==> config.mk <==
export PLATFORM = asap7
export DESIGN_NAME = countdown_timer
export DESIGN_NICKNAME = d
export VERILOG_FILES = /design/src/rtl/countdown_timer_pkg.sv /design/src/rtl/tick_prescaler.sv /design/src/rtl/countdown_timer.sv
export SDC_FILE = /design/constraint.sdc
export NUM_CORES = 1
export LEC_CHECK = 0
export ABC_AREA = 0
export BUFFER_PORTS_ARGS = -buffer_cell BUFx2_ASAP7_75t_R
export CORE_MARGIN = 2
export CORE_UTILIZATION = 28
export CORNER = BC
export CTS_CLUSTER_SIZE = 14
export DETAILED_ROUTE_END_ITERATION = 6
export GPL_TIMING_DRIVEN = 0
export HOLD_SLACK_MARGIN = 2.0
export SLEW_MARGIN = 30
export SYNTH_ARGS = -nofsm -noshare
export SYNTH_HDL_FRONTEND = slang
export SYNTH_SLANG_ARGS = --single-unit
==> constraint.sdc <==
# times in ps, capacitances in fF
create_clock -name clk -period 580 [get_ports clk]
set_input_delay 116 -clock clk [delete_from_list [all_inputs] [get_ports clk]]
set_output_delay 116 -clock clk [all_outputs]
set_load 0.5 [all_outputs]
==> src/rtl/countdown_timer_pkg.sv <==
// Shared timer constants used by the countdown timer and the traffic-light FSM.
// Also provides the prescaler width helper.
package countdown_timer_pkg;

    localparam int TIMER_WIDTH    = 4;
    localparam int PRESCALE_BOARD = 100_000_000;
    localparam int PRESCALE_SIM   = 4;
    localparam int T_PED_S        = 15;
    localparam int T_GREEN_S      = 10;
    localparam int T_YELLOW_S     = 5;

    // A one-cycle prescaler still needs a 1-bit counter to stay legal.
    function automatic int prescale_width(input int prescale);
        return (prescale <= 1) ? 1 : $clog2(prescale);
    endfunction

endpackage

==> src/rtl/tick_prescaler.sv <==
// Free-running enabled prescaler; wrap marks the last cycle of each count step.
// clr restarts the partial step, en=0 freezes it.
module tick_prescaler
    import countdown_timer_pkg::*;
#(
    parameter int PRESCALE = PRESCALE_BOARD
) (
    input  logic clk,
    input  logic rst,
    input  logic clr,
    input  logic en,
    output logic wrap
);

    localparam int            PW   = prescale_width(PRESCALE);
    localparam logic [PW-1:0] LAST = PW'(PRESCALE - 1);

    logic [PW-1:0] cnt_q, cnt_d;

    always_comb begin
        cnt_d = cnt_q;
        if (clr) begin
            cnt_d = '0;
        end else if (en) begin
            cnt_d = (cnt_q == LAST) ? '0 : cnt_q + 1'b1;
        end
    end

    always_ff @(posedge clk or posedge rst) begin
        if (rst) begin
            cnt_q <= '0;
        end else begin
            cnt_q <= cnt_d;
        end
    end

    assign wrap = en & (cnt_q == LAST);

endmodule

==> src/rtl/countdown_timer.sv <==
// Loadable seconds down-counter that saturates at zero, stepping once per prescaler wrap.
// tick and done are registered alongside the count so they line up with its update.
module countdown_timer
    import countdown_timer_pkg::*;
#(
    parameter int PRESCALE = PRESCALE_BOARD,
    parameter int WIDTH    = TIMER_WIDTH
) (
    input  logic             clk,
    input  logic             rst,
    input  logic             timer_load,
    input  logic             timer_en,
    input  logic [WIDTH-1:0] timer_init,
    output logic [WIDTH-1:0] timer_out,
    output logic             tick,
    output logic             done
);

    logic             wrap;
    logic [WIDTH-1:0] count_q, count_d;
    logic             tick_q, tick_d;
    logic             done_q, done_d;

    tick_prescaler #(
        .PRESCALE(PRESCALE)
    ) u_prescaler (
        .clk  (clk),
        .rst  (rst),
        .clr  (timer_load),
        .en   (timer_en),
        .wrap (wrap)
    );

    // Load beats a coincident wrap; at zero a step still ticks but the count holds.
    always_comb begin
        count_d = count_q;
        tick_d  = 1'b0;
        done_d  = 1'b0;
        if (timer_load) begin
            count_d = timer_init;
        end else if (wrap) begin
            tick_d = 1'b1;
            if (count_q != '0) begin
                count_d = count_q - 1'b1;
                done_d  = (count_q == WIDTH'(1));
            end
        end
    end

    always_ff @(posedge clk or posedge rst) begin
        if (rst) begin
            count_q <= '0;
            tick_q  <= 1'b0;
            done_q  <= 1'b0;
        end else begin
            count_q <= count_d;
            tick_q  <= tick_d;
            done_q  <= done_d;
        end
    end

    assign timer_out = count_q;
    assign tick      = tick_q;
    assign done      = done_q;

endmodule

==> summary.txt, run 1 <==
outcome: complete, no violations
Max stage delay cell, worst path: OR5x1
vias in the first global route: 1613
crit path cell chain: BUFx2 -> NOR2x1 -> OR5x1 -> BUFx6f -> OR5x1 -> XOR2x2 -> AND2x2
TritonCTS Buffers: 5
final WL: 469 µm
ys flop type: DFFASRHQNx1
final setup fails: 0
number of diodes: 0
Die Y: 13.7 µm
Overall Global Routing Usage: 3.10%
PD cells: 4250 nW/µm²
Fmax: 3.56 GHz
synthesized area: 26.4 µm²
register area share after synthesis: 47.4%
Final Hold Viols: 0
Area growth syn-to-layout: 21.0%
cell mode on critical path: OR5x1
number of warnings issued by yosys: 1
Leakage: 14.0 nW
root buf cell: BUFx2
Avg Inst Size Synth: 0.153 µm²
minimum clock period: 281 ps
max_slew headroom: 79.0%
CTS Sinks: 33
post-cts resize count: 0
Min-Delay Path Class: reg -> reg
max-cap violations: 0
Final #Nets: 232
Yosys reg bits: 33
footprint of the multi-input gates: 12.6 µm²
hold_buf cts: 0
placed instance count: 285
Clock Skews: 3.56 ps
FILL cells: 431
Reg area: 12.5 µm²
Port-buffer cells: 11
Commonest cells post-synth: 33 x DFFASRHQNx1, 16 x AND3x1, 13 x OR3x1
drt first pass iters: 3
Setup CP Type: in -> reg
Via Count: 1779
Yosys cell types: 26
DRC: 0
top cells by area, synth: DFFASRHQNx1 47%, XOR2x2 6.1%, AND3x1 5.3%
TritonCTS clock tree: built
antenna-violating nets left: 0
final period utilization: 48.4%
count leader, synth: DFFASRHQNx1
Congestion Overflow GR: 0
RSZ-0062 raised after global routing: no
Post-Layout Cell Count: 295
M3 routed wirelength: 224 µm
Syn Inst Count: 172
H-tree lvl count: 2
core region area: 90.8 µm²
DR vias/cell: 6.03
crit-path max cell delay: 46 ps
Synth async-reset ratio: 100%
area leader, netlist: DFFASRHQNx1
Worst Setup Start Kind: input pin
Worst setup EP type: flop
Setup TNS: 0 ps
Pins Over Slew Limit: 0
per-cell routed wire length: 1.59 µm
Chip Width: 13.7 µm
Iter 0 DRT Violations: 34
worst-margin pin slew: 67.3 ps
crit path max fanout: 10
WP data required: 603 ps
CTS max path bufs: 2
Initial Util: 29.1%
minimum hold slack: 52.2 ps
crit path DAT: 304 ps
CTS clk-pin slew, worst paths: 22 ps
area share of the largest cell type after synthesis: 47.4%
DIE AREA: 188 µm²
I/O pins: 14
routability cong.: 0.541
worst-skew pair later-pin latency: 38 ps
Rows: 35
largest net degree at the start of global routing: 34
setup bufs post-CTS: 0
M4 Wirelength: 22 µm
WL M2: 214 µm
fraction of layout cells with a size suffix above 1: 29.3%
Post-DP HPWL: 341 µm
Peak VDD IR: 0.885 mV
first-pass GRT wire length: 776 µm
-- logic make-up (layout without fill, tap and decap cells) --
kind of cell / Yosys count / after routing / synth area share, %
AND/OR/NAND/NOR: 81 / 81 / 29.2
flip-flops: 33 / 33 / 47.4
AO/OA/AOI/OAI: 26 / 26 / 11.9
buffers and inverters: 20 / 41 / 4.64
XOR/XNOR: 11 / 11 / 6.69
other: 1 / 33 / 0.166
-- worst max-delay path: cells and delay by family --
family	cells	cell delay, ps
xor+xnor	1	25
buf+inv	2	43
simple gates	4	116
-- power by group --
part	internal, mW	switching, mW	total, mW	leakage [nW]
combinational	0.00634	0.00929	0.0156	9.89
sequential	0.0512	0.00167	0.0528	3.37
clock	0.0386	0.0288	0.0674	0.750
total	0.0961	0.0397	0.136	14.0
-- through the flow --
stage	util [%]	power (mW)	instance area, µm²	setup slack [ps]
final	35.2	0.136	31.9	299
after global routing	35.2	0.142	31.9	299
after CTS	34.8	0.136	31.6	300
after detailed placement	33.7	0.0693	30.6	262
after global placement	33.7	0.0693	30.6	261
after floorplan	-	0.0660	27.8	275
-- sequential cells by signal, indices dropped and copies added (netlist names) --
register	count
u_prescaler.cnt_q	27
timer_out	4
done	1
tick	1
-- path summary, 6_finish.rpt --
path,from,to,slack [ps],cells past startpoint
setup / recovery,timer_en,u_prescaler.cnt_q[22]$_DFFE_PP0P_,299,7
hold / removal,timer_out[0]$_DFFE_PP0P_,done$_DFF_PP0_,52,2
setup reg to reg,u_prescaler.cnt_q[0]$_DFFE_PP0P_,u_prescaler.cnt_q[22]$_DFFE_PP0P_,318,7
hold reg to reg,timer_out[0]$_DFFE_PP0P_,done$_DFF_PP0_,52,2
max in group asynchronous,rst,u_prescaler.cnt_q[21]$_DFFE_PP0P_,437,3
min in group asynchronous,rst,u_prescaler.cnt_q[0]$_DFFE_PP0P_,89,2
-- routing by layer --
| layer | vias to the layer above | GRT usage [%] | share of wire, % |
|---|---|---|---|
| M1 | 680 | - | - |
| M2 | 1016 | 7.56 | 46 |
| M3 | 69 | 5.63 | 48 |
| M4 | 14 | 1.09 | 4.7 |
| M5 | 0 | 0.822 | 1.7 |
| M6 | 0 | 0 | 0 |
| M7 | - | 0 | 0 |
-- layout make-up --
class | instances | area share (%)
Clock buffer | 8 | 2.97
Timing Repair Buffer | 13 | 3.61
Inverter | 11 | 1.51
Tie cell | 33 | 4.52
Sequential cell | 33 | 39.2
Tap cell | 70 | 6.39
Multi-Input combinational cell | 118 | 39.5
Buffer | 9 | 2.33
-- placed cells by master, fill, tap and decap left out --
master        n
OR4x1         9
OR2x2         4
BUFx8         2
OR5x1         6
NAND2x1       7
BUFx2        23
AO21x1        3
XNOR2x2       1
OA22x2        2
OA211x2       5
NOR3x1        3
OR3x1        13
OR4x2         1
NOR2x1        5
OAI22x1       1
BUFx10        1
AND2x2       12
AND4x1        5
AND3x1       16
TIEHIx1      33
BUFx3         1
OAI21x1      11
INVx1        11
BUFx6f        2
BUFx12        1
DFFASRHQNx1  33
AOI21x1       3
XOR2x2       10
OA31x2        1
Power figures use the tool's default switching activity.
==> run 2: changes to the inputs <==
ABC_AREA = 1   (was 0)
clock period = 240 ps   (was 580 ps; I/O delays follow)
==> summary.txt, run 2 <==
outcome: complete, no violations
Commonest cells post-synth: 50 x NOR2x1, 49 x NAND2x1, 35 x INVx1
Clock Skews: 2.48 ps
Initial Util: 29.1%
post-synthesis adder-cell area fraction: 0%
final instance area: 42.1 µm²
Worst setup EP type: flop
area share of the largest cell type after synthesis: 34.4%
largest family of logic cells by synthesized area: simple AND/OR/NAND/NOR gates
crit path max fanout: 9
first-pass GRT wire length: 1.07 mm
most frequent cells in the layout: 50 x NOR2x1, 49 x NAND2x1, 35 x INVx1, 33 x DFFASRHQNx1, 33 x TIEHIx1
Rows: 41
Syn Inst Count: 280
Largest register FFs: 27
simple-gate share of the synthesized area: 44.0%
vias in the first global route: 2206
placed instance area: 41.0 µm²
root buf cell: BUFx4
Reg2Reg Depth: 6
FILL cells: 626
Worst Setup Start Kind: flop
DIE AREA: 237 µm²
Fmax: 4.58 GHz
post-cts resize count: 0
routability cong.: 0.541
Leakage: 18.7 nW
core region area: 125 µm²
max_slew headroom: 77.0%
Post-DP HPWL: 515 µm
top cells by area, synth: DFFASRHQNx1 34%, NOR2x1 12%, NAND2x1 12%
Avg Inst Size Synth: 0.130 µm²
Setup CP Type: reg -> reg
TritonCTS Buffers: 5
max-cap violations: 0
Peak VDD IR: 3.56 mV
Yosys cell types: 24
Area growth syn-to-layout: 15.8%
Overall Global Routing Usage: 3.41%
minimum clock period: 219 ps
fin worst setup slack: 21.5 ps
worst-skew pair later-pin latency: 43 ps
DRC: 0
Synth async-reset ratio: 100%
crit-path max cell delay: 61 ps
Largest Register: u_prescaler.cnt_q
Iter 0 DRT Violations: 40
Via Count: 2339
TritonCTS clock tree: built
drt first pass iters: 2
CTS Sinks: 33
final WL: 644 µm
Compound-Gate Fraction of Synth Area: 11.3%
final period utilization: 91.1%
Min-Delay Path Class: in -> async
Max stage delay cell, worst path: DFFASRHQNx1
final setup fails: 0
CTS clk-pin slew, worst paths: 19 ps
worst-margin pin slew: 73.5 ps
area leader, netlist: DFFASRHQNx1
I/O pins: 14
WP data required: 268 ps
crit path cell chain: NOR2x2 -> NAND3x2 -> NOR3x1 -> AOI21x1 -> NOR2x2 -> AOI21x1
Yosys reg bits: 33
Port-buffer cells: 12
antenna-violating nets left: 0
Pwr Total: 0.352 mW
hold_buf cts: 0
synthesized area: 36.3 µm²
largest net degree at the start of global routing: 34
Congestion Overflow GR: 0
Final Hold Viols: 0
fraction of layout cells with a size suffix above 1: 21.6%
Pins Over Slew Limit: 0
setup bufs post-CTS: 0
RSZ-0062 raised after global routing: no
Setup TNS: 0 ps
register area share after synthesis: 34.4%
fin util: 33.7%
XOR/XNOR share of the synthesized area: 4.41%
number of warnings issued by yosys: 1
DR vias/cell: 5.62
number of diodes: 0
Final #Nets: 341
reg2reg setup slack: 21 ps
Chip Width: 15.4 µm
PD cells: 8360 nW/µm²
ys flop type: DFFASRHQNx1
Die Y: 15.4 µm
count leader, synth: NOR2x1
capturing point of the worst reg2reg path: u_prescaler.cnt_q[22]$_DFFE_PP0P_
H-tree lvl count: 2
per-cell routed wire length: 1.55 µm
crit path DAT: 247 ps
CTS max path bufs: 2
commonest non-fill, non-tap cell in the layout: NOR2x1
Setup WS pre-CTS: 26.6 ps
R2R Path Start: u_prescaler.cnt_q[0]$_DFFE_PP0P_
-- run 2: kinds of logic after synthesis --
group,count (synthesis)
DFF,33
and+or+nand+nor,155
AOI/OAI and AO/OA,38
other,1
xor gates and xnor gates,10
buffers and inverters,43
-- run 2: per-stage QoR --
step | hold slack, ps | std cells
2_1_floorplan | 47.9 | 312
3_3_place_gp | 53.9 | 406
3_5_place_dp | 53.8 | 406
4_1_cts | 22.6 | 414
5_1_grt | 17.2 | 416
6_report | 18.6 | 416
-- run 2: worst max-delay path: cells and delay by family, from the launching register on --
family           cells  cell delay (ps)
AO/OA/AOI/OAI        2               44
flip-flops           1               61
AND/OR/NAND/NOR      4               91
-- run 2: layout make-up --
| cell class | count | area (µm²) | area share, % |
|---|---|---|---|
| clock buffers | 5 | 0.510 | 1.21 |
| well taps | 82 | 2.39 | 5.68 |
| repair buffers | 14 | 1.17 | 2.77 |
| clock inverters | 3 | 0.262 | 0.624 |
| inverters | 37 | 1.65 | 3.92 |
| flip-flops and latches | 33 | 12.5 | 29.7 |
| multi-input cells | 203 | 21.7 | 51.6 |
| plain buffers | 6 | 0.437 | 1.04 |
| tie cells | 33 | 1.44 | 3.43 |
-- run 2: worst max path at each step --
stage	endpoint	start	slack, ps	depth (start not counted)
6_report	u_prescaler.cnt_q[22]$_DFFE_PP0P_	u_prescaler.cnt_q[0]$_DFFE_PP0P_	21	6
5_1_grt	u_prescaler.cnt_q[22]$_DFFE_PP0P_	u_prescaler.cnt_q[0]$_DFFE_PP0P_	13	6
4_1_cts	u_prescaler.cnt_q[22]$_DFFE_PP0P_	u_prescaler.cnt_q[0]$_DFFE_PP0P_	23	6
3_5_place_dp	u_prescaler.cnt_q[22]$_DFFE_PP0P_	u_prescaler.cnt_q[0]$_DFFE_PP0P_	27	6
3_3_place_gp	u_prescaler.cnt_q[22]$_DFFE_PP0P_	u_prescaler.cnt_q[0]$_DFFE_PP0P_	29	6
2_1_floorplan	u_prescaler.cnt_q[12]$_DFFE_PP0P_	u_prescaler.cnt_q[0]$_DFFE_PP0P_	41	8
-- run 2: report_power, final --
group / switching [mW] / internal [mW] / leakage [nW]
Clock: 0.0858 / 0.0577 / 0.576
Combinational: 0.0413 / 0.0316 / 14.8
Sequential: 0.00830 / 0.127 / 3.35
Total: 0.135 / 0.216 / 18.7
-- run 2: routing by layer --
layer / track usage, % / wire length (µm)
M7: 0 / 0
M6: 0 / 0
M5: 0.887 / 12
M4: 1.13 / 35
M3: 6.74 / 318
M2: 7.81 / 277
==> run 3: changes to the inputs <==
SYNTH_HIERARCHICAL = 1   (was default)
SYNTH_MINIMUM_KEEP_SIZE = 0   (was default)
==> summary.txt, run 3 <==
outcome: complete, no violations
Clock Skews: 2.67 ps
final period utilization: 89.0%
Setup TNS: 0 ps
TritonCTS Buffers: 5
Worst setup EP type: flop
fin util: 33.5%
DRC: 0
Leakage: 18.1 nW
H-tree lvl count: 2
number of diodes: 0
Pint: 0.255 mW
Congestion Overflow GR: 0
Yosys reg bits: 33
Die Y: 15.0 µm
sw frac: 30.1%
Comb power frac: 13.3%
Setup CP Type: reg -> reg
antenna-violating nets left: 0
Clock Power Share: 51.7%
fraction of layout cells with a size suffix above 1: 23.5%
Pwr Total: 0.365 mW
area leader, netlist: DFFASRHQNx1
per-cell routed wire length: 1.55 µm
Iter 0 DRT Violations: 21
Final Hold Viols: 0
RSZ-0062 raised after global routing: no
DR vias/cell: 5.55
synthesized area: 34.0 µm²
M3 routed wirelength: 300 µm
Post-DP HPWL: 479 µm
most frequent cells in the layout: 47 x NOR2x1, 35 x INVx1, 33 x DFFASRHQNx1, 33 x TIEHIx1, 29 x NAND2x1
crit path max fanout: 8
Port-buffer cells: 13
Min-Delay Path Class: in -> async
core region area: 118 µm²
CTS clk-pin slew, worst paths: 16 ps
largest net degree at the start of global routing: 28
PD cells: 9200 nW/µm²
TritonCTS clock tree: built
crit path cell chain: NOR2x2 -> NAND2x2 -> NOR2x2 -> AND2x4 -> AOI21x1 -> INVx4 -> NOR3x1
Rows: 40
register share of total power: 35.0%
worst-margin pin slew: 178 ps
Syn Inst Count: 263
FILL cells: 566
Area growth syn-to-layout: 16.9%
drt first pass iters: 2
Final #Nets: 322
worst-skew pair later-pin latency: 41 ps
Pins Over Slew Limit: 0
Reg2Reg Depth: 7
root buf cell: BUFx4
M4 Wirelength: 26 µm
number of warnings issued by yosys: 33
count leader, synth: NOR2x1
max-cap violations: 0
Worst Setup Start Kind: flop
WP data required: 268 ps
minimum clock period: 214 ps
Reg area: 12.5 µm²
area share of the largest cell type after synthesis: 36.8%
Overall Global Routing Usage: 3.42%
routability cong.: 0.559
Fmax: 4.68 GHz
crit path DAT: 241 ps
DIE AREA: 226 µm²
post-cts resize count: 0
max_slew headroom: 44.5%
Largest Register: u_prescaler/cnt_q
cell mode on critical path: NOR2x2
Via Count: 2194
I/O pins: 14
final WL: 611 µm
Peak VDD IR: 5.99 mV
commonest non-fill, non-tap cell in the layout: NOR2x1
ys flop type: DFFASRHQNx1
final setup fails: 0
Largest register FFs: 27
Yosys cell types: 30
hold_buf cts: 0
minimum hold slack: 12.9 ps
Max stage delay cell, worst path: DFFASRHQNx1
register area share after synthesis: 36.8%
top cells by area, synth: DFFASRHQNx1 37%, NOR2x1 12%, NAND2x1 7.5%
crit-path max cell delay: 56 ps
Commonest cells post-synth: 47 x NOR2x1, 35 x INVx1, 33 x DFFASRHQNx1
footprint of the multi-input gates: 19.3 µm²
P_sw: 0.110 mW
first-pass GRT wire length: 1.02 mm
Initial Util: 28.7%
WL M2: 274 µm
Chip Width: 15.0 µm
CTS Sinks: 33
Avg Inst Size Synth: 0.129 µm²
CTS max path bufs: 2
vias in the first global route: 2121
setup bufs post-CTS: 0
Synth async-reset ratio: 100%
[run 3: final cells by class]
type / count / area share [%]
Buffer: 3 / 0.771
Clock buffer: 8 / 2.75
Inverter: 39 / 4.59
Multi-Input combinational cell: 186 / 48.5
Sequential cell: 33 / 31.5
Tap cell: 80 / 5.87
Tie cell: 33 / 3.63
Timing Repair Buffer: 13 / 2.39
[run 3: routing by layer]
layer / global-route usage (%) / vias up / share of wire (%)
M1: - / 892 / -
M3: 6.83 / 56 / 49
M6: 0 / 0 / 0
M4: 0.793 / 4 / 4.3
M7: 0 / - / 0
M5: 0.952 / 0 / 1.6
M2: 8.02 / 1242 / 45
[run 3: path summary, 6_finish.rpt]
kind	slack [ps]	start	to
setup / recovery	26	u_prescaler/cnt_q[0]$_DFFE_PP0P_	u_prescaler/cnt_q[23]$_DFFE_PP0P_
hold / removal	13	rst	timer_out[3]$_DFFE_PP0P_
setup reg to reg	26	u_prescaler/cnt_q[0]$_DFFE_PP0P_	u_prescaler/cnt_q[23]$_DFFE_PP0P_
hold reg to reg	48	u_prescaler/cnt_q[3]$_DFFE_PP0P_	u_prescaler/cnt_q[3]$_DFFE_PP0P_
max in group asynchronous	162	rst	u_prescaler/cnt_q[17]$_DFFE_PP0P_
min in group clk	16	timer_init[3]	timer_out[3]$_DFFE_PP0P_
[run 3: stage by stage]
stage	setup slack (ps)	instance area, µm²	cells
2_1_floorplan	47.7	35.3	294
3_3_place_gp	25.0	38.6	387
3_5_place_dp	24.4	38.6	387
4_1_cts	26.1	39.7	395
5_1_grt	18.6	39.7	395
6_report	26.5	39.7	395
[run 3: power groups by stage]
stage | Clock (mW) | Combinational [mW] | Sequential, mW
after floorplan | 0 | 0.0379 | 0.131
after global placement | 0 | 0.0484 | 0.131
after detailed placement | 0 | 0.0489 | 0.131
after CTS | 0.191 | 0.0490 | 0.128
after global routing | 0.198 | 0.0517 | 0.128
final | 0.189 | 0.0485 | 0.128
[run 3: logic make-up after synthesis]
family / count (synthesis) / synth area share, %
other: 2 / 0.257
DFF: 33 / 36.8
and+or+nand+nor: 143 / 41.6
AOI/OAI and AO/OA: 37 / 12.3
buffers and inverters: 42 / 6.26
xor gates and xnor gates: 6 / 2.83
[run 3: critical path, delay by kind of cell (launching register included)]
family          cells  cell delay (ps)
flops               1               56
compound gates      1               35
buf+inv             1               17
simple gates        5               86
